This run uses the IHP SG13G2 PDK with a modified .lib file. The gates' delay, capacitance and power values were changed, so the results differ from those of the original IHP SG13G2. The other PDK files (.lef, .gds, wire RC) are unchanged.

### src/rtl/my_xor2_parity_rx_if.sv
// Receiver-side bus for the parity RX: clock enable, framed serial input,
// and the completed-word / error results handed to downstream logic.
interface my_xor2_parity_rx_if #(
  parameter int DATA_W = 8,
  parameter int ERR_W  = 8
);
  logic              CE;
  logic              IN_START;
  logic              IN_D;
  logic [DATA_W-1:0] O_DATA;
  logic              O_VALID;
  logic              O_PERR;
  logic [ERR_W-1:0]  O_ERR_CNT;
  logic              O_BUSY;

  modport master (
    output CE, IN_START, IN_D,
    input  O_DATA, O_VALID, O_PERR, O_ERR_CNT, O_BUSY
  );

  modport slave (
    input  CE, IN_START, IN_D,
    output O_DATA, O_VALID, O_PERR, O_ERR_CNT, O_BUSY
  );
endinterface

### src/rtl/my_xor2_parity_rx.sv
// Serial parity receiver: deserialises start/data/parity frames, rechecks the
// running XOR and reports the word, a parity-error flag and a saturating count.
module my_xor2_parity_rx #(
  parameter int DATA_W = 8,
  parameter bit ODD    = 1'b0,
  parameter int ERR_W  = 8
) (
  input logic                CLK,
  input logic                RESET,
  my_xor2_parity_rx_if.slave bus
);

  localparam int                CNT_W    = (DATA_W > 1) ? $clog2(DATA_W) : 1;
  localparam logic [CNT_W-1:0]  LAST_BIT = CNT_W'(DATA_W - 1);

  typedef enum logic [1:0] {
    IDLE   = 2'd0,
    DATA   = 2'd1,
    PARITY = 2'd2
  } state_t;

  state_t             state;
  state_t             state_next;
  logic [CNT_W-1:0]   bit_cnt;
  logic               acc;
  logic [DATA_W-1:0]  shreg;
  logic [DATA_W-1:0]  data_q;
  logic               valid_q;
  logic               perr_q;
  logic [ERR_W-1:0]   err_cnt;
  logic               frame_done;
  logic               perr_next;

  always_ff @(posedge CLK or negedge RESET) begin
    if (!RESET) state <= IDLE;
    else        state <= state_next;
  end

  // A start strobe always wins, so it restarts the frame even on the parity edge.
  always_comb begin
    state_next = state;
    frame_done = 1'b0;
    perr_next  = (acc ^ bus.IN_D) != ODD;
    if (bus.CE) begin
      if (bus.IN_START) begin
        state_next = DATA;
      end else begin
        case (state)
          DATA: begin
            if (bit_cnt == LAST_BIT) state_next = PARITY;
          end
          PARITY: begin
            state_next = IDLE;
            frame_done = 1'b1;
          end
          default: state_next = state;
        endcase
      end
    end
  end

  always_ff @(posedge CLK or negedge RESET) begin
    if (!RESET) begin
      bit_cnt <= '0;
      acc     <= 1'b0;
      shreg   <= '0;
      data_q  <= '0;
      valid_q <= 1'b0;
      perr_q  <= 1'b0;
      err_cnt <= '0;
    end else begin
      valid_q <= 1'b0;
      if (bus.CE) begin
        if (bus.IN_START) begin
          bit_cnt <= '0;
          acc     <= 1'b0;
        end else if (state == DATA) begin
          shreg[bit_cnt] <= bus.IN_D;
          acc            <= acc ^ bus.IN_D;
          bit_cnt        <= bit_cnt + 1'b1;
        end
      end
      if (frame_done) begin
        data_q  <= shreg;
        perr_q  <= perr_next;
        valid_q <= 1'b1;
        if (perr_next && (err_cnt != '1)) err_cnt <= err_cnt + 1'b1;
      end
    end
  end

  assign bus.O_DATA    = data_q;
  assign bus.O_VALID   = valid_q;
  assign bus.O_PERR    = perr_q;
  assign bus.O_ERR_CNT = err_cnt;
  assign bus.O_BUSY    = (state != IDLE);

endmodule

### src/flat_wrapper.sv
// flat-port wrapper written by rule: the top's interface ports become plain ports
module my_xor2_parity_rx_flat 
#(
  parameter int DATA_W = 8,
  parameter bit ODD    = 1'b0,
  parameter int ERR_W  = 8
)
  (CLK, RESET, bus_CE, bus_IN_START, bus_IN_D, bus_O_DATA, bus_O_VALID, bus_O_PERR, bus_O_ERR_CNT, bus_O_BUSY);
  my_xor2_parity_rx_if #(.DATA_W(DATA_W), .ERR_W(ERR_W)) bus_i ();
  input logic CLK;
  input logic RESET;
  input wire logic [$bits(bus_i.CE)-1:0] bus_CE;
  input wire logic [$bits(bus_i.IN_START)-1:0] bus_IN_START;
  input wire logic [$bits(bus_i.IN_D)-1:0] bus_IN_D;
  output wire logic [$bits(bus_i.O_DATA)-1:0] bus_O_DATA;
  output wire logic [$bits(bus_i.O_VALID)-1:0] bus_O_VALID;
  output wire logic [$bits(bus_i.O_PERR)-1:0] bus_O_PERR;
  output wire logic [$bits(bus_i.O_ERR_CNT)-1:0] bus_O_ERR_CNT;
  output wire logic [$bits(bus_i.O_BUSY)-1:0] bus_O_BUSY;
  assign bus_i.CE = bus_CE;
  assign bus_i.IN_START = bus_IN_START;
  assign bus_i.IN_D = bus_IN_D;
  assign bus_O_DATA = bus_i.O_DATA;
  assign bus_O_VALID = bus_i.O_VALID;
  assign bus_O_PERR = bus_i.O_PERR;
  assign bus_O_ERR_CNT = bus_i.O_ERR_CNT;
  assign bus_O_BUSY = bus_i.O_BUSY;
  my_xor2_parity_rx #(.DATA_W(DATA_W), .ODD(ODD), .ERR_W(ERR_W)) u_core (.CLK(CLK), .RESET(RESET), .bus(bus_i));
endmodule
### config.mk
export PLATFORM = ihp-sg13g2
export DESIGN_NAME = my_xor2_parity_rx_flat
export DESIGN_NICKNAME = d
export VERILOG_FILES = /design/src/rtl/my_xor2_parity_rx_if.sv /design/src/rtl/my_xor2_parity_rx.sv /design/src/flat_wrapper.sv
export SDC_FILE = /design/constraint.sdc
export NUM_CORES = 1
export LEC_CHECK = 0
export BUFFER_PORTS_ARGS = -buffer_cell sg13g2_buf_2
export CORE_MARGIN = 20
export CORE_UTILIZATION = 45
export DETAILED_ROUTE_END_ITERATION = 8
export GPL_TIMING_DRIVEN = 0
export LIB_FILES = /design/modified/sg13g2_stdcell_typ_1p20V_25C.lib
export PLACE_DENSITY = 0.67
export REMOVE_ABC_BUFFERS = 1
export SYNTH_ARGS = -nofsm -noshare
export SYNTH_HDL_FRONTEND = slang
export SYNTH_SLANG_ARGS = --single-unit
### constraint.sdc
create_clock -name CLK -period 1.19 [get_ports CLK]
set_clock_uncertainty 0.1 [all_clocks]
set_input_delay 0.0595 -clock CLK [delete_from_list [all_inputs] [get_ports CLK]]
set_output_delay 0.0595 -clock CLK [all_outputs]
set_load 0.02 [all_outputs]
### ihp-sg13g2_excerpts/config.mk
# From ihp-sg13g2/config.mk (excerpt)
# A value set with ?= is a default, which the design's own settings replace.
export DONT_USE_CELLS += \
sg13g2_lgcp_1 \
sg13g2_sighold \
sg13g2_slgcp_1 \
sg13g2_dfrbp_2
export IO_PLACER_V ?= Metal2
export IO_PLACER_H ?= Metal3
export CORE_MARGIN ?= 17.5
export PLACE_DENSITY ?= 0.65
export MIN_ROUTING_LAYER    ?= Metal2
export MAX_ROUTING_LAYER    ?= Metal5
### ihp-sg13g2_excerpts/tech.lef
# From ihp-sg13g2/lef/sg13g2_tech.lef (excerpt)
LAYER Metal1
  TYPE ROUTING ;
  DIRECTION HORIZONTAL ;
  PITCH 0.42 ;
  WIDTH 0.16 ;
END Metal1
LAYER Metal2
  TYPE ROUTING ;
  DIRECTION VERTICAL ;
  PITCH 0.48 ;
  WIDTH 0.20 ;
END Metal2
LAYER Metal3
  TYPE ROUTING ;
  DIRECTION HORIZONTAL ;
  PITCH 0.42 ;
  WIDTH 0.20 ;
END Metal3
LAYER Metal4
  TYPE ROUTING ;
  DIRECTION VERTICAL ;
  PITCH 0.48 ;
  WIDTH 0.20 ;
END Metal4
LAYER Metal5
  TYPE ROUTING ;
  DIRECTION HORIZONTAL ;
  PITCH 0.42 ;
  WIDTH 0.20 ;
END Metal5
# From ihp-sg13g2/lef/sg13g2_stdcell.lef (excerpt)
SITE CoreSite
  CLASS CORE ;
  SIZE 0.48 BY 3.78 ;
END CoreSite
### ihp-sg13g2_excerpts/setRC.tcl
# From ihp-sg13g2/setRC.tcl (excerpt)
# kohm/um and pF/um, for estimates until the routed wires are extracted.
set_layer_rc -layer Metal2 -resistance 2.53519E-03 -capacitance 1.69121E-04
set_layer_rc -layer Metal3 -resistance 1.54329E-03 -capacitance 1.82832E-04
set_layer_rc -layer Metal4 -resistance 6.31424E-04 -capacitance 1.66454E-04
set_layer_rc -layer Metal5 -resistance 6.84051E-04 -capacitance 8.57431E-05
set_wire_rc -signal -resistance 2.07259E-03 -capacitance 1.73072E-04
set_wire_rc -clock -resistance 2.48603E-03 -capacitance 1.44812E-04
### ihp-sg13g2_excerpts/modified/cells.lib
/* modified .lib: these are not the original PDK's values */
/* Excerpt of the modified library that the flow read. It holds, for a selection of cell families,
   the type with the most total area after synthesis of run 1. It also covers part of the worst
   setup path after layout of run 1. Delay tables are given for some arcs of that path, cut to the
   rows and columns near its slews and loads. Of an arc's conditions, only those that set its delay
   on the path are kept. The other tables are samples, cut to their first index points. Everything
   else is left out. */
/* /design/modified/sg13g2_stdcell_typ_1p20V_25C.lib (modified) */
library (sg13g2_stdcell_typ_1p20V_25C) {
  delay_model : table_lookup;
  capacitive_load_unit (1,pf);
  leakage_power_unit : "1pW";
  time_unit : "1ns";
  voltage_unit : "1V";
  input_threshold_pct_fall : 50;
  input_threshold_pct_rise : 50;
  nom_voltage : 1.2;
  output_threshold_pct_fall : 50;
  output_threshold_pct_rise : 50;
  slew_lower_threshold_pct_fall : 20;
  slew_lower_threshold_pct_rise : 20;
  slew_upper_threshold_pct_fall : 80;
  slew_upper_threshold_pct_rise : 80;
  power_lut_template (POWER_7x7ds1) {
    variable_1 : input_transition_time;
    variable_2 : total_output_net_capacitance;
  }
  lu_table_template (TIMING_DELAY_7x7ds1) {
    variable_1 : input_net_transition;
    variable_2 : total_output_net_capacitance;
  }
  power_lut_template (passive_POWER_7x1ds1) {
    variable_1 : input_transition_time;
  }
  cell (sg13g2_a21oi_1) {
    area : 9.072;
    cell_leakage_power : 87.0025;
    pin (Y) {
      direction : "output";
      function : "!((A1*A2)+B1)";
      max_capacitance : 0.3;
      timing () {
        related_pin : "A1";
        timing_sense : negative_unate;
        timing_type : combinational;
        cell_rise (TIMING_DELAY_7x7ds1) {
          index_1 ("0.0186, 0.0966, 0.174");
          index_2 ("0.001, 0.0234, 0.039");
          values ( \
            "0.0445647, 0.169768, 0.255299", \
            "0.0690154, 0.200604, 0.286538", \
            "0.0823998, 0.226529, 0.313557" \
          );
        }
      }
    }
    pin (A1) {
      direction : "input";
      capacitance : 0.00262211;
      rise_capacitance : 0.00259775;
      fall_capacitance : 0.00264647;
    }
    pin (A2) {
      direction : "input";
      capacitance : 0.00265306;
      rise_capacitance : 0.00269336;
      fall_capacitance : 0.00261275;
    }
    pin (B1) {
      direction : "input";
      capacitance : 0.00250411;
      rise_capacitance : 0.00256546;
      fall_capacitance : 0.00244278;
    }
  }
  cell (sg13g2_buf_1) {
    area : 7.2576;
    cell_leakage_power : 95.9758;
    pin (X) {
      direction : "output";
      function : "A";
      max_capacitance : 0.3;
      timing () {
        related_pin : "A";
        timing_sense : positive_unate;
        timing_type : combinational;
        cell_fall (TIMING_DELAY_7x7ds1) {
          index_1 ("0.0966, 0.174, 0.3294");
          index_2 ("0.001, 0.0234");
          values ( \
            "0.0846265, 0.140715", \
            "0.104367, 0.161829", \
            "0.131398, 0.192643" \
          );
        }
      }
    }
    pin (A) {
      direction : "input";
      capacitance : 0.00233129;
      rise_capacitance : 0.00236151;
      fall_capacitance : 0.00230107;
    }
  }
  cell (sg13g2_dfrbpq_1) {
    area : 48.9888;
    cell_leakage_power : 316.52;
    pin (Q) {
      direction : "output";
      function : "IQ";
      max_capacitance : 0.3;
    }
    pin (CLK) {
      direction : "input";
      capacitance : 0.0026312;
      rise_capacitance : 0.00282088;
      fall_capacitance : 0.00240989;
      internal_power () {
        rise_power (passive_POWER_7x1ds1) {
          index_1 ("0.0186, 0.0966, 0.174");
          values ( \
            "0.00784323, 0.00756895, 0.0075877" \
          );
        }
      }
    }
    pin (D) {
      direction : "input";
      capacitance : 0.00134864;
      rise_capacitance : 0.00133905;
      fall_capacitance : 0.00135823;
    }
    pin (RESET_B) {
      direction : "input";
      capacitance : 0.00483233;
      rise_capacitance : 0.00484176;
      fall_capacitance : 0.00482446;
    }
    ff (IQ,IQN) {
      clear : "RESET_B'";
      clocked_on : "CLK";
      next_state : "D";
    }
  }
  cell (sg13g2_dfrbpq_2) {
    area : 50.8032;
    pin (Q) {
      direction : "output";
      function : "IQ";
      max_capacitance : 0.6;
      timing () {
        related_pin : "CLK";
        timing_sense : non_unate;
        timing_type : rising_edge;
        cell_rise (TIMING_DELAY_7x7ds1) {
          index_1 ("0.0186, 0.0966");
          index_2 ("0.001, 0.0468, 0.078");
          values ( \
            "0.170829, 0.24403, 0.28846", \
            "0.209129, 0.282321, 0.326717" \
          );
        }
      }
    }
    pin (CLK) {
      direction : "input";
      capacitance : 0.00264011;
      rise_capacitance : 0.00283012;
      fall_capacitance : 0.00241842;
    }
    pin (D) {
      direction : "input";
      capacitance : 0.00135212;
      rise_capacitance : 0.00134266;
      fall_capacitance : 0.00136158;
    }
    pin (RESET_B) {
      direction : "input";
      capacitance : 0.00487418;
      rise_capacitance : 0.00488403;
      fall_capacitance : 0.00486599;
    }
    ff (IQ,IQN) {
      clear : "RESET_B'";
      clocked_on : "CLK";
      next_state : "D";
    }
  }
  cell (sg13g2_inv_1) {
    area : 5.4432;
    cell_leakage_power : 58.593;
    pin (Y) {
      direction : "output";
      function : "!(A)";
      max_capacitance : 0.3;
      timing () {
        related_pin : "A";
        timing_sense : negative_unate;
        timing_type : combinational;
        cell_rise (TIMING_DELAY_7x7ds1) {
          index_1 ("0.0186, 0.0966");
          index_2 ("0.001, 0.0234");
          values ( \
            "0.0205647, 0.0848969", \
            "0.0398334, 0.127379" \
          );
        }
      }
    }
    pin (A) {
      direction : "input";
      capacitance : 0.00278143;
      rise_capacitance : 0.00283162;
      fall_capacitance : 0.00273124;
    }
  }
  cell (sg13g2_mux2_1) {
    area : 18.144;
    cell_leakage_power : 194.608;
    pin (X) {
      direction : "output";
      function : "(!S*A0)+(S*A1)";
      max_capacitance : 0.3;
      timing () {
        related_pin : "S";
        timing_sense : negative_unate;
        timing_type : combinational;
        when : "(A0 * !A1)";
        cell_fall (TIMING_DELAY_7x7ds1) {
          index_1 ("0.0186, 0.0966, 0.174");
          index_2 ("0.001, 0.0234");
          values ( \
            "0.156626, 0.231293", \
            "0.194351, 0.268937", \
            "0.218391, 0.292843" \
          );
        }
      }
      internal_power () {
        related_pin : "S";
        rise_power (POWER_7x7ds1) {
          index_1 ("0.0186, 0.0966");
          index_2 ("0.001, 0.0234");
          values ( \
            "0.00880447, 0.00917365", \
            "0.00871587, 0.00906633" \
          );
        }
      }
    }
    pin (A0) {
      direction : "input";
      capacitance : 0.00236347;
      rise_capacitance : 0.00239956;
      fall_capacitance : 0.00232737;
    }
    pin (A1) {
      direction : "input";
      capacitance : 0.00245192;
      rise_capacitance : 0.00248787;
      fall_capacitance : 0.00241597;
    }
    pin (S) {
      direction : "input";
      capacitance : 0.00429276;
      rise_capacitance : 0.0043321;
      fall_capacitance : 0.00425343;
    }
  }
  cell (sg13g2_nand2_1) {
    area : 7.2576;
    cell_leakage_power : 56.0595;
    pin (Y) {
      direction : "output";
      function : "!(A*B)";
      max_capacitance : 0.3;
      internal_power () {
        related_pin : "B";
        rise_power (POWER_7x7ds1) {
          index_1 ("0.0186, 0.0966");
          index_2 ("0.001, 0.0234");
          values ( \
            "0.00172634, 0.00185691", \
            "0.00159133, 0.00173643" \
          );
        }
      }
    }
    pin (A) {
      direction : "input";
      capacitance : 0.00245304;
      rise_capacitance : 0.00248849;
      fall_capacitance : 0.00241759;
    }
    pin (B) {
      direction : "input";
      capacitance : 0.0025314;
      rise_capacitance : 0.00263163;
      fall_capacitance : 0.00243117;
    }
  }
  cell (sg13g2_nand4_1) {
    area : 10.8864;
    pin (Y) {
      direction : "output";
      function : "!(A*B*C*D)";
      max_capacitance : 0.3;
      timing () {
        related_pin : "A";
        timing_sense : negative_unate;
        timing_type : combinational;
        cell_fall (TIMING_DELAY_7x7ds1) {
          index_1 ("0.0186, 0.0966");
          index_2 ("0.001, 0.0234");
          values ( \
            "0.0485709, 0.200778", \
            "0.0707912, 0.229076" \
          );
        }
      }
    }
    pin (A) {
      direction : "input";
      capacitance : 0.00244038;
      rise_capacitance : 0.0024671;
      fall_capacitance : 0.00241364;
    }
    pin (B) {
      direction : "input";
      capacitance : 0.00255879;
      rise_capacitance : 0.00264093;
      fall_capacitance : 0.00247664;
    }
    pin (C) {
      direction : "input";
      capacitance : 0.00257471;
      rise_capacitance : 0.00266766;
      fall_capacitance : 0.00248176;
    }
    pin (D) {
      direction : "input";
      capacitance : 0.00254944;
      rise_capacitance : 0.00265308;
      fall_capacitance : 0.00244581;
    }
  }
  cell (sg13g2_nor2_1) {
    area : 7.2576;
    cell_leakage_power : 56.388;
    pin (Y) {
      direction : "output";
      function : "!(A+B)";
      max_capacitance : 0.3;
    }
    pin (A) {
      direction : "input";
      capacitance : 0.00328393;
      rise_capacitance : 0.00325315;
      fall_capacitance : 0.00331471;
    }
    pin (B) {
      direction : "input";
      capacitance : 0.00315258;
      rise_capacitance : 0.00323219;
      fall_capacitance : 0.00307297;
    }
  }
  cell (sg13g2_nor3_2) {
    area : 16.3296;
    pin (Y) {
      direction : "output";
      function : "!(A+B+C)";
      max_capacitance : 0.6;
      timing () {
        related_pin : "A";
        timing_sense : negative_unate;
        timing_type : combinational;
        cell_rise (TIMING_DELAY_7x7ds1) {
          index_1 ("0.0186, 0.0966");
          index_2 ("0.001, 0.0468");
          values ( \
            "0.0740096, 0.290984", \
            "0.100584, 0.319983" \
          );
        }
      }
    }
    pin (A) {
      direction : "input";
      capacitance : 0.00622047;
      rise_capacitance : 0.00614942;
      fall_capacitance : 0.00629151;
    }
    pin (B) {
      direction : "input";
      capacitance : 0.00621194;
      rise_capacitance : 0.00621016;
      fall_capacitance : 0.00621372;
    }
    pin (C) {
      direction : "input";
      capacitance : 0.0060176;
      rise_capacitance : 0.0062026;
      fall_capacitance : 0.00583258;
    }
  }
  cell (sg13g2_o21ai_1) {
    area : 9.072;
    cell_leakage_power : 162.099;
    pin (Y) {
      direction : "output";
      function : "!((A1+A2)*B1)";
      max_capacitance : 0.3;
      timing () {
        related_pin : "A1";
        timing_sense : negative_unate;
        timing_type : combinational;
        cell_rise (TIMING_DELAY_7x7ds1) {
          index_1 ("0.0186, 0.0966");
          index_2 ("0.001, 0.0234, 0.039");
          values ( \
            "0.0868939, 0.290715, 0.430279", \
            "0.123953, 0.332842, 0.472774" \
          );
        }
      }
    }
    pin (A1) {
      direction : "input";
      capacitance : 0.00374242;
      rise_capacitance : 0.00384524;
      fall_capacitance : 0.0036396;
    }
    pin (A2) {
      direction : "input";
      capacitance : 0.00370807;
      rise_capacitance : 0.00391557;
      fall_capacitance : 0.00350056;
    }
    pin (B1) {
      direction : "input";
      capacitance : 0.00356269;
      rise_capacitance : 0.00366258;
      fall_capacitance : 0.0034628;
    }
  }
  cell (sg13g2_xor2_1) {
    area : 14.5152;
    cell_leakage_power : 109.042;
    pin (X) {
      direction : "output";
      function : "(A^B)";
      max_capacitance : 0.3;
      timing () {
        related_pin : "A";
        timing_sense : positive_unate;
        timing_type : combinational;
        when : "!B";
        cell_rise (TIMING_DELAY_7x7ds1) {
          index_1 ("0.0186, 0.0966");
          index_2 ("0.001, 0.0234");
          values ( \
            "0.0897942, 0.25705", \
            "0.135877, 0.302286" \
          );
        }
      }
    }
    pin (A) {
      direction : "input";
      capacitance : 0.00453876;
      rise_capacitance : 0.00459278;
      fall_capacitance : 0.00448474;
    }
    pin (B) {
      direction : "input";
      capacitance : 0.00405713;
      rise_capacitance : 0.00412125;
      fall_capacitance : 0.00399302;
    }
  }
}
The following results are with the modified .lib, not the original.
-- Use of the excerpt's cells after synthesis of run 1
- cells by type (cell type ; count ; area of all instances (sq um)):
    dfrbpq_1 ; 32 ; 1567.6
    mux2_1 ; 21 ; 381.0
    nand2_1 ; 13 ; 94.3
    o21ai_1 ; 9 ; 81.6
    nor2_1 ; 9 ; 65.3
    inv_1 ; 10 ; 54.4
    nand4_1 ; 5 ; 54.4
    nor3_2 ; 2 ; 32.7
    a21oi_1 ; 3 ; 27.2
    buf_1 ; 3 ; 21.8
    xor2_1 ; 1 ; 14.5
    types not in the excerpt (10) ; 23 ; 239.5
    total ; 131 ; 2634.5

-- Worst setup path after layout of run 1, arc by arc
Extracted parasitics: loads include the wires, and delays are computed at the effective capacitance, not at the whole load.
- path kind: reg2reg
- launch clock arrival: 0.2102 ns
- arcs (cell type ; timing arc ; edge in and out ; wire delay to the input (ns) ; slew at the input (ns) ; fanout ; output load (pF) ; arc delay (ns)):
    dfrbpq_2 ; CLK to Q ; rise to rise ; 0.0000 ; 0.0360 ; 3 ; 0.0150 ; 0.2017
    xor2_1 ; A to X ; rise to rise ; 0.0002 ; 0.0445 ; 1 ; 0.0038 ; 0.1257
    nand4_1 ; A to Y ; rise to fall ; 0.0000 ; 0.0745 ; 2 ; 0.0129 ; 0.1476
    buf_1 ; A to X ; fall to fall ; 0.0002 ; 0.1507 ; 2 ; 0.0146 ; 0.1330
    nor3_2 ; A to Y ; fall to rise ; 0.0001 ; 0.0557 ; 2 ; 0.0083 ; 0.1216
    mux2_1 ; S to X ; rise to fall ; 0.0001 ; 0.1216 ; 1 ; 0.0016 ; 0.2042
- arrival: 1.1448 ns
- data required time: 1.1813 ns
- setup slack: 0.0366 ns

The following results are with the modified .lib, not the original.
==> results_dict.tcl, run 1 <==
set metrics [dict create \
    clockBufferDepth 2 \
    setup_viol 0 \
    critical_path_arrival_ns 1.14 \
    place.gp.congestion 0.473 \
    drv_fanout 0 \
    grt_start_max_net_pins 9 \
    path_class "flip-flop to flip-flop" \
    fp.dieW_um 117 \
    grt_pass1_vias 1155 \
    start_util_pct 48.1 \
    die_y_um 117 \
    via_per_inst 5.97 \
    fin_area_um2 3200 \
    rsz0062_at_grt "yes" \
    cts_buffers 9 \
    ys_seq_area_share_pct 59.5 \
    netlist_top_cells_area "dfrbpq_1 (60%), mux2_1 (14%), nand2_1 (3.6%), o21ai_1 (3.1%), nor2_1 (2.5%)" \
    hpwl_mm 3.12 \
    num_rows 19 \
    cpMaxStageDelayCell "dfrbpq_2" \
    maxCapViolCount 0 \
    cp.required_ns 1.18 \
    cts_root_buf "buf_4" \
    yosysMostFrequentCell "dfrbpq_1" \
    dpl_cell_area_um2 2870 \
    grt_use_total_pct 4.72 \
    synth_top_area_cell "dfrbpq_1" \
    final_nets 191 \
    reg2reg_depth 5 \
    setup_tns_ns 0 \
    dr.first_iter.drc_count 40 \
    avgSynthCellArea_um2 20.1 \
    grt_remaining_overflow 0 \
    yosys-top-cells-count "dfrbpq_1 (32), mux2_1 (21), nand2_1 (13), inv_1 (10)" \
    fin_cells 184 \
    yosys.area.top_type_share_pct 59.5 \
    end_kind "flip-flop" \
    wl_metal3_mm 2.10 \
    worstPathMaxFanout 3 \
    yosys_warnings 1 \
    wire_per_inst_um 23.7 \
    timing.rr.start "u_core.acc$_DFFE_PN0P_" \
    cts_tree "done" \
    yosys_most_used_dff "dfrbpq_1" \
    rr_endpoint "u_core.bus.O_ERR_CNT[6]$_DFFE_PN0P_" \
    cp.depth 5 \
    synth_area_um2 2630 \
    synthCells 131 \
    start_kind "flip-flop" \
    cp_top_family "simple AND/OR/NAND/NOR gates" \
    antenna_left 0 \
    wirelength_mm 4.37 \
    grt_first_pass_wirelength_mm 7.01 \
    die_area_um2 13600 \
    syn2layout_area_growth_pct 21.5 \
    htree_levels 3 \
    crit_buf_inv 1 \
    drc_errors 0 \
    hp-start "bus_CE" \
    clk_pin_slew_worst_paths_ns 0.04 \
    antenna_found_initial 0 \
    hp-class "input pin to flip-flop" \
    fin_crit_ns 1.15 \
    wl_metal4_um 57 \
    tightest_slew_ns 0.228 \
    cpPeakStageDelay_ns 0.20 \
    relSlewSlack_pct 90.9 \
    ys_ff_latch 32 \
    final_util_pct 58.4 \
    status "finished clean" \
    drtPass1Iterations 4 \
    finalCritPeriodShare_pct 96.9 \
    num_antenna_cells 0 \
    num_vias 1098 \
    cts_sinks 32 \
    ys_types 21 \
    max_freq_mhz 867 \
    final_hold_viol_count 0 \
    pin_count 24 \
    total_power_mw 2.04 \
    p_leak_nw 145 \
    ir_worst_vdd_uv 3920 \
    holdPathEnd "u_core.bit_cnt[2]$_DFFE_PN0P_" \
    port_buffers 23 \
    wl_metal2_mm 2.21 \
    power_density_nw_per_um2 637 \
    core_area_um2 5480 \
    reg2reg_slack_ns 0.04 \
    num_tap_cells 0 \
    whs_path_depth 4 \
    drv_slew 0 \
    layout-drive-gt1-share_pct 23.4 \
    place_inst 159 \
    path_cells "xor2_1 > nand4_1 > buf_1 > nor3_2 > mux2_1" \
    clk_latency_ns 0.21 \
]
[per-stage QoR]
| stage | hold slack, ns | setup WS [ns] |
|---|---|---|
| after floorplan | 0.0269 | -0.0642 |
| after global placement | 0.122 | -0.234 |
| after detailed placement | 0.122 | -0.305 |
| after CTS | 0.00575 | 0.00872 |
| after global routing | 0.0140 | -0.0495 |
| final | 0.0264 | 0.0366 |
[layout by cell type, fill, tap and decap left out, drive strengths merged, types with 4 or more instances in the layout]
| cell | synthesis | routed |
|---|---|---|
| buf | 4 | 53 |
| dfrbpq | 32 | 32 |
| mux2 | 21 | 21 |
| nand2 | 13 | 13 |
| inv | 10 | 10 |
| o21ai | 9 | 9 |
| nor2 | 9 | 9 |
| nor3 | 7 | 7 |
| nand3 | 5 | 5 |
| nand4 | 5 | 5 |
| dlygate4sd3 | 0 | 4 |
[final cells by class]
class                           count  area, um2
Fill cell                         290       2280
Sequential cell                    32       1570
Multi-Input combinational cell     85        994
Timing Repair Buffer               48        450
Clock buffer                        9        131
Inverter                           10       54.4
[cell families (layout without fill, tap and decap cells)]
family	after synthesis	in the layout	share of synthesized area (%)
multiplexers	21	21	14.5
XOR/XNOR	1	1	0.551
flip-flops	32	32	59.5
AO/OA/AOI/OAI	14	14	5.03
AND/OR/NAND/NOR	49	49	17.0
buffers and inverters	14	67	3.44
[worst max-delay path by stage]
stage,start,end,slack [ns]
floorplan,u_core.acc$_DFFE_PN0P_,u_core.bus.O_ERR_CNT[2]$_DFFE_PN0P_,-0.06
global placement,u_core.acc$_DFFE_PN0P_,u_core.bus.O_ERR_CNT[2]$_DFFE_PN0P_,-0.23
detailed placement,bus_IN_D,u_core.bus.O_ERR_CNT[2]$_DFFE_PN0P_,-0.31
CTS,u_core.state[0]$_DFFE_PN0P_,u_core.shreg[0]$_DFFE_PN0P_,0.009
global route,u_core.acc$_DFFE_PN0P_,u_core.bus.O_ERR_CNT[2]$_DFFE_PN0P_,-0.05
finish,u_core.acc$_DFFE_PN0P_,u_core.bus.O_ERR_CNT[6]$_DFFE_PN0P_,0.04
[state kept, by name (all words and copies together), names as in the netlist]
register and cells:
u_core.bus.O_DATA 8, u_core.bit_cnt 3, u_core.shreg 8, u_core.acc 1, u_core.bus.O_PERR 1, u_core.bus.O_VALID 1
u_core.state 2, u_core.bus.O_ERR_CNT 8
[tightest hold or removal path, cell delays in order]
cell      delay (ns)
buf_2           0.06
inv_1           0.08
nand2_1         0.04
nand3b_1        0.06
[metal layers]
| metal | part of all wire [%] | vias up | global-route usage [%] |
|---|---|---|---|
| Metal5 | 0 | - | 0 |
| Metal4 | 1.3 | 0 | 0 |
| Metal3 | 48 | 16 | 8.02 |
| Metal2 | 51 | 496 | 11.2 |
| Metal1 | - | 586 | - |
[power breakdown]
part           internal [mW]  switching (mW)
logic                  0.128           0.106
registers               1.18          0.0659
clock network          0.331           0.229
[timing repair]
item | CTS | global route
endpoints found under the setup margin | 7 | 13
hold buffers | 4 | 0
pin swaps | 2 | 4
endpoints found under the hold margin | 7 | 0
setup buffers | 5 | 7
gates resized for setup | 3 | 6
No activity file was read; power rests on OpenSTA's default activity.
==> run 2, diff against run 1 <==
--- a/config.mk
+++ b/config.mk
@@ -5,14 +5,16 @@
 export SDC_FILE = /design/constraint.sdc
 export NUM_CORES = 1
 export LEC_CHECK = 0
+export ABC_AREA = 1
 export BUFFER_PORTS_ARGS = -buffer_cell sg13g2_buf_2
 export CORE_MARGIN = 20
-export CORE_UTILIZATION = 45
+export CORE_UTILIZATION = 52
 export DETAILED_ROUTE_END_ITERATION = 8
 export GPL_TIMING_DRIVEN = 0
 export LIB_FILES = /design/modified/sg13g2_stdcell_typ_1p20V_25C.lib
-export PLACE_DENSITY = 0.67
+export PLACE_DENSITY = 0.76
 export REMOVE_ABC_BUFFERS = 1
+export SETUP_SLACK_MARGIN = 0.02
 export SYNTH_ARGS = -nofsm -noshare
 export SYNTH_HDL_FRONTEND = slang
 export SYNTH_SLANG_ARGS = --single-unit
The following results are with the modified .lib, not the original.
==> results_dict.tcl, run 2 <==
set metrics [dict create \
    netlist_top_cells_area "dfrbpq_1 (57%), nand2_1 (8.2%), nand3_1 (5.0%), nand2_2 (4.4%), inv_1 (3.6%)" \
    yosys_warnings 1 \
    htree_levels 3 \
    grt_pass1_vias 1292 \
    p_sw_share_pct 21.0 \
    num_antenna_cells 0 \
    crit_buf_inv 4 \
    maxCapViolCount 0 \
    path_class "input pin to flip-flop" \
    p_clk_share_pct 27.7 \
    place_inst 191 \
    via_per_inst 5.79 \
    start_kind "input pin" \
    hp-class "input pin to asynchronous set/reset pin" \
    yosys_most_used_dff "dfrbpq_1" \
    cpMaxStageDelayCell "dlygate4sd3_1" \
    wl_metal3_mm 2.02 \
    relSlewSlack_pct 90.9 \
    grt_start_max_net_pins 9 \
    ys_types 23 \
    num_vias 1192 \
    synthCells 163 \
    cp_top_family "buffers and inverters" \
    path_cells "dlygate4sd3_1 > buf_2 > inv_2 > nand3_1 > buf_4 > nor2_2 > nand2_2 > nand2_2 > nand2_1 > nand2_2" \
    wl_metal4_um 129 \
    drv_fanout 0 \
    clk_pin_slew_worst_paths_ns 0.04 \
    ys_ff_latch 32 \
    cts_buffers 9 \
    seqPwrFrac_pct 59.6 \
    cts_sinks 32 \
    cts_tree "done" \
    avgSynthCellArea_um2 16.8 \
    layout-drive-gt1-share_pct 24.8 \
    wire_per_inst_um 22.5 \
    start_util_pct 55.9 \
    cp_common_cell "nand2_2" \
    dr.first_iter.drc_count 47 \
    p_int_mw 1.61 \
    antenna_found_initial 0 \
    drtPass1Iterations 4 \
    power_density_nw_per_um2 638 \
    hpwl_mm 3.50 \
    max_freq_mhz 910 \
    wl_metal2_mm 2.48 \
    drc_errors 0 \
    wirelength_mm 4.64 \
    antenna_left 0 \
    whs_ns 0.0614 \
    die_y_um 113 \
    port_buffers 23 \
    grt_use_total_pct 5.66 \
    clk_latency_ns 0.21 \
    mostFrequentLayoutCells "dfrbpq_1 (32), nand2_1 (31), buf_2 (24)" \
    cp.required_ns 1.19 \
    cp.depth 10 \
    p_sw_mw 0.427 \
    syn2layout_area_growth_pct 16.3 \
    place.gp.congestion 0.474 \
    final_nets 213 \
    clockBufferDepth 2 \
    cts_root_buf "buf_4" \
    yosysMostFrequentCell "dfrbpq_1" \
    reg2reg_depth 7 \
    end_kind "flip-flop" \
    critical_path_arrival_ns 1.10 \
    grt_first_pass_wirelength_mm 7.55 \
    cpPeakStageDelay_ns 0.35 \
    status "finished clean" \
    yosys.area.top_type_share_pct 57.2 \
    final_hold_viol_count 0 \
    p_leak_nw 109 \
    layout_commonest_cell "dfrbpq_1" \
    yosys-top-cells-count "dfrbpq_1 (32), nand2_1 (31), inv_1 (18), nand3_1 (15), nand2_2 (11)" \
    fin_crit_ns 1.10 \
    fp.dieW_um 113 \
    num_tap_cells 0 \
    core_area_um2 4900 \
    tightest_slew_ns 0.228 \
    drv_slew 0 \
    highest_layer "Metal4" \
    final_util_pct 65.0 \
    rsz0062_at_grt "no" \
    grt_remaining_overflow 0 \
    synth_area_um2 2740 \
    synth_top_area_cell "dfrbpq_1" \
    fin_cells 206 \
    setup_viol 0 \
    die_area_um2 12700 \
    pin_count 24 \
    worstPathMaxFanout 8 \
    finalCritPeriodShare_pct 92.4 \
    num_rows 18 \
    ys_seq_area_share_pct 57.2 \
    combinationalPowerShare_pct 12.8 \
    ir_worst_vdd_uv 5050 \
]
==> run 2: cell types whose count changed in the layout (fill, tap and decap cells not counted), moves of 4 or more <==
cell	delta
buf_1	-11
inv_1	+8
nand3_1	+10
o21ai_1	-4
nand2_1	+18
a21o_1	+5
a21oi_1	+5
mux2_1	-18
nand2_2	+11
==> run 2: logic make-up after synthesis <==
group           count (synthesis)  share of synthesized area, %
compound gates                 21                          7.88
simple gates                   80                          25.2
flops                          32                          57.2
buf+inv                        22                          5.10
xor+xnor                        5                          2.65
mux                             3                          1.99
==> run 2: layout make-up <==
class	instances	area, um2
Multi-Input combinational cell	109	1030
Timing Repair Buffer	36	339
Sequential cell	32	1570
Clock buffer	9	131
Fill cell	249	1710
Inverter	20	116
==> run 2: through the flow <==
step	cell area (um2)	setup WS [ns]	power [mW]	TNS [ns]
2_1_floorplan	2720	0.177	1.37	0
3_3_place_gp	2920	-0.00827	1.44	-0.0347
4_1_cts	3180	0.0669	2.05	0
3_5_place_dp	2980	-0.0607	1.47	-0.249
5_1_grt	3190	0.0237	2.13	0
6_report	3190	0.0910	2.03	0
==> run 2: path summary, 6_finish.rpt <==
kind	startpoint	endpoint	slack [ns]
worst min register to register	u_core.shreg[1]$_DFFE_PN0P_	u_core.bus.O_DATA[1]$_DFFE_PN0P_	0.19
worst max register to register	u_core.bus.O_ERR_CNT[0]$_DFFE_PN0P_	u_core.bus.O_ERR_CNT[4]$_DFFE_PN0P_	0.09
worst max-delay path	bus_IN_START	u_core.bus.O_ERR_CNT[2]$_DFFE_PN0P_	0.09
max in group asynchronous	RESET	u_core.shreg[7]$_DFFE_PN0P_	0.41
min in group CLK	bus_IN_D	u_core.shreg[4]$_DFFE_PN0P_	0.08
worst min-delay path	RESET	u_core.bus.O_ERR_CNT[6]$_DFFE_PN0P_	0.06
==> run 2: layer usage <==
| metal | vias up | GRT usage, % |
|---|---|---|
| Metal2 | 528 | 14.9 |
| Metal5 | - | 0 |
| Metal1 | 635 | - |
| Metal3 | 29 | 8.60 |
| Metal4 | 0 | 0 |
==> run 2: worst reg2reg max path, stage by stage, from the launching register on <==
cell	delay, ns
dfrbpq_1	0.24
nand3_1	0.15
nor2b_2	0.12
nand4_1	0.12
nand2_2	0.09
nand2_2	0.08
nand2_1	0.05
nand2_2	0.03
==> run 2: power groups by stage <==
stage          clock network [mW]  registers, mW  logic [mW]
6_report                    0.562           1.21       0.259
5_1_grt                     0.617           1.22       0.293
4_1_cts                     0.576           1.21       0.261
3_5_place_dp                    0           1.22       0.253
3_3_place_gp                    0           1.21       0.226
2_1_floorplan                   0           1.22       0.148
==> run 2: timing repair <==
action	4_1_cts	5_1_grt
hold buffers	3	0
endpoints found under the hold margin	6	0
setup buffers	3	0
setup endpoints to repair	11	3
pin swaps	1	0
resized for setup	0	1
==> run 3, diff against run 2 <==
--- a/config.mk
+++ b/config.mk
@@ -7,12 +7,14 @@
 export LEC_CHECK = 0
 export ABC_AREA = 1
 export BUFFER_PORTS_ARGS = -buffer_cell sg13g2_buf_2
+export CELL_PAD_IN_SITES_DETAIL_PLACEMENT = 0
+export CELL_PAD_IN_SITES_GLOBAL_PLACEMENT = 1
 export CORE_MARGIN = 20
-export CORE_UTILIZATION = 52
+export CORE_UTILIZATION = 45
 export DETAILED_ROUTE_END_ITERATION = 8
 export GPL_TIMING_DRIVEN = 0
 export LIB_FILES = /design/modified/sg13g2_stdcell_typ_1p20V_25C.lib
-export PLACE_DENSITY = 0.76
+export PLACE_DENSITY_LB_ADDON = 0.1
 export REMOVE_ABC_BUFFERS = 1
 export SETUP_SLACK_MARGIN = 0.02
 export SYNTH_ARGS = -nofsm -noshare
The following results are with the modified .lib, not the original.
==> results_dict.tcl, run 3 (same netlist as run 2, synthesis figures left out) <==
set metrics [dict create \
    worstPathMaxFanout 5 \
    clk_latency_ns 0.21 \
    cts_buffers 9 \
    tightest_slew_ns 0.233 \
    max_freq_mhz 921 \
    place_inst 191 \
    pin_count 24 \
    p_leak_nw 145 \
    hp-class "input pin to flip-flop" \
    port_buffers 23 \
    final_hold_viol_count 0 \
    wl_metal3_mm 2.01 \
    antenna_found_initial 0 \
    clk_pin_slew_worst_paths_ns 0.04 \
    cpMaxStageDelayCell "dlygate4sd3_1" \
    highest_layer "Metal4" \
    start_kind "input pin" \
    grt_use_total_pct 4.53 \
    drtPass1Iterations 4 \
    layout-drive-gt1-share_pct 25.0 \
    num_antenna_cells 0 \
    antenna_left 0 \
    grt_pass1_vias 1199 \
    setup_viol 0 \
    power_density_nw_per_um2 618 \
    wl_metal4_um 70 \
    drv_slew 0 \
    core_area_um2 5580 \
    path_class "input pin to flip-flop" \
    critical_path_arrival_ns 1.08 \
    dr.first_iter.drc_count 54 \
    htree_levels 3 \
    start_util_pct 49.1 \
    clockBufferDepth 2 \
    hpwl_mm 3.23 \
    place.gp.congestion 0.483 \
    crit_buf_inv 5 \
    relSlewSlack_pct 90.7 \
    num_vias 1231 \
    path_cells "dlygate4sd3_1 > buf_2 > inv_2 > nand3_1 > buf_4 > nor2_2 > nand2_2 > buf_4 > nand3_1 > nand2_2" \
    cts_tree "done" \
    cts_root_buf "buf_4" \
    cp_top_family "buffers and inverters" \
    grt_start_max_net_pins 9 \
    drc_errors 0 \
    wl_metal2_mm 2.36 \
    fin_area_um2 3270 \
    die_area_um2 13900 \
    mostFrequentLayoutCells "nand2_1 (31), dfrbpq_1 (30), buf_2 (23)" \
    cts_sinks 32 \
    fin_cells 216 \
    end_kind "flip-flop" \
    cpPeakStageDelay_ns 0.35 \
    final_nets 223 \
    status "finished clean" \
    wirelength_mm 4.44 \
    wire_per_inst_um 20.5 \
    dpl_cell_area_um2 2980 \
    drv_fanout 0 \
    layout_commonest_cell "nand2_1" \
    fin_crit_ns 1.09 \
    syn2layout_area_growth_pct 19.5 \
    maxCapViolCount 0 \
    finalCritPeriodShare_pct 91.3 \
    ir_worst_vdd_uv 12000 \
    fp.dieW_um 118 \
    rsz0062_at_grt "no" \
    cp.required_ns 1.19 \
    die_y_um 118 \
    num_tap_cells 0 \
    grt_first_pass_wirelength_mm 6.91 \
    grt_remaining_overflow 0 \
    via_per_inst 5.70 \
    num_rows 19 \
    whs_ns 0.0633 \
]
-- run 3: area by class of cell --
type	count	area, um2
sequential	32	1570
multi-input combinational	109	1030
fill	298	2310
timing repair buffer	46	425
clock buffer	9	131
inverter	20	116
-- run 3: worst reg2reg max path, stage delays in order (launching register included) --
cell	delay [ns]
dfrbpq_2	0.22
nand3_1	0.14
nor2b_2	0.10
nand4_1	0.14
nand2_2	0.08
buf_4	0.10
nand3_1	0.07
nand2_2	0.04
-- run 3: report_power, final --
part           total [mW]  switching [mW]  internal, mW
Clock               0.574           0.243         0.331
Sequential           1.21          0.0409          1.16
Combinational       0.245           0.135         0.110
Total                2.02           0.418          1.61
-- run 3: what timing repair did --
item / CTS / global route
resized for setup: 0 / 2
pin swaps: 1 / 3
hold buffers: 3 / 0
setup buffers: 3 / 10
hold endpoints to repair: 6 / 0
setup endpoints to repair: 11 / 6
-- run 3: final timing paths --
kind | slack, ns | startpoint | cells past startpoint | end
setup / recovery | 0.10 | bus_IN_START | 10 | u_core.bus.O_ERR_CNT[2]$_DFFE_PN0P_
hold reg to reg | 0.18 | u_core.shreg[5]$_DFFE_PN0P_ | 2 | u_core.shreg[5]$_DFFE_PN0P_
hold / removal | 0.06 | bus_IN_D | 4 | u_core.shreg[2]$_DFFE_PN0P_
max in group asynchronous | 0.61 | RESET | 3 | u_core.state[1]$_DFFE_PN0P_
min in group asynchronous | 0.08 | RESET | 2 | u_core.bus.O_ERR_CNT[3]$_DFFE_PN0P_
setup reg to reg | 0.10 | u_core.bus.O_ERR_CNT[0]$_DFFE_PN0P_ | 7 | u_core.bus.O_ERR_CNT[2]$_DFFE_PN0P_
-- run 3: routing by layer --
layer | global-route usage (%) | vias up
Metal4 | 0 | 0
Metal1 | - | 660
Metal2 | 11.2 | 547
Metal5 | 0 | -
Metal3 | 7.42 | 24
-- run 3: per-stage QoR --
step	utilization (%)	setup TNS (ns)	total power, mW	setup WS [ns]
2_1_floorplan	-	0	1.37	0.177
3_3_place_gp	52.4	-0.157	1.45	-0.0299
3_5_place_dp	53.3	-0.441	1.46	-0.0682
4_1_cts	57.0	0	2.04	0.0581
5_1_grt	58.6	0	2.12	0.0242
6_report	58.6	0	2.02	0.104
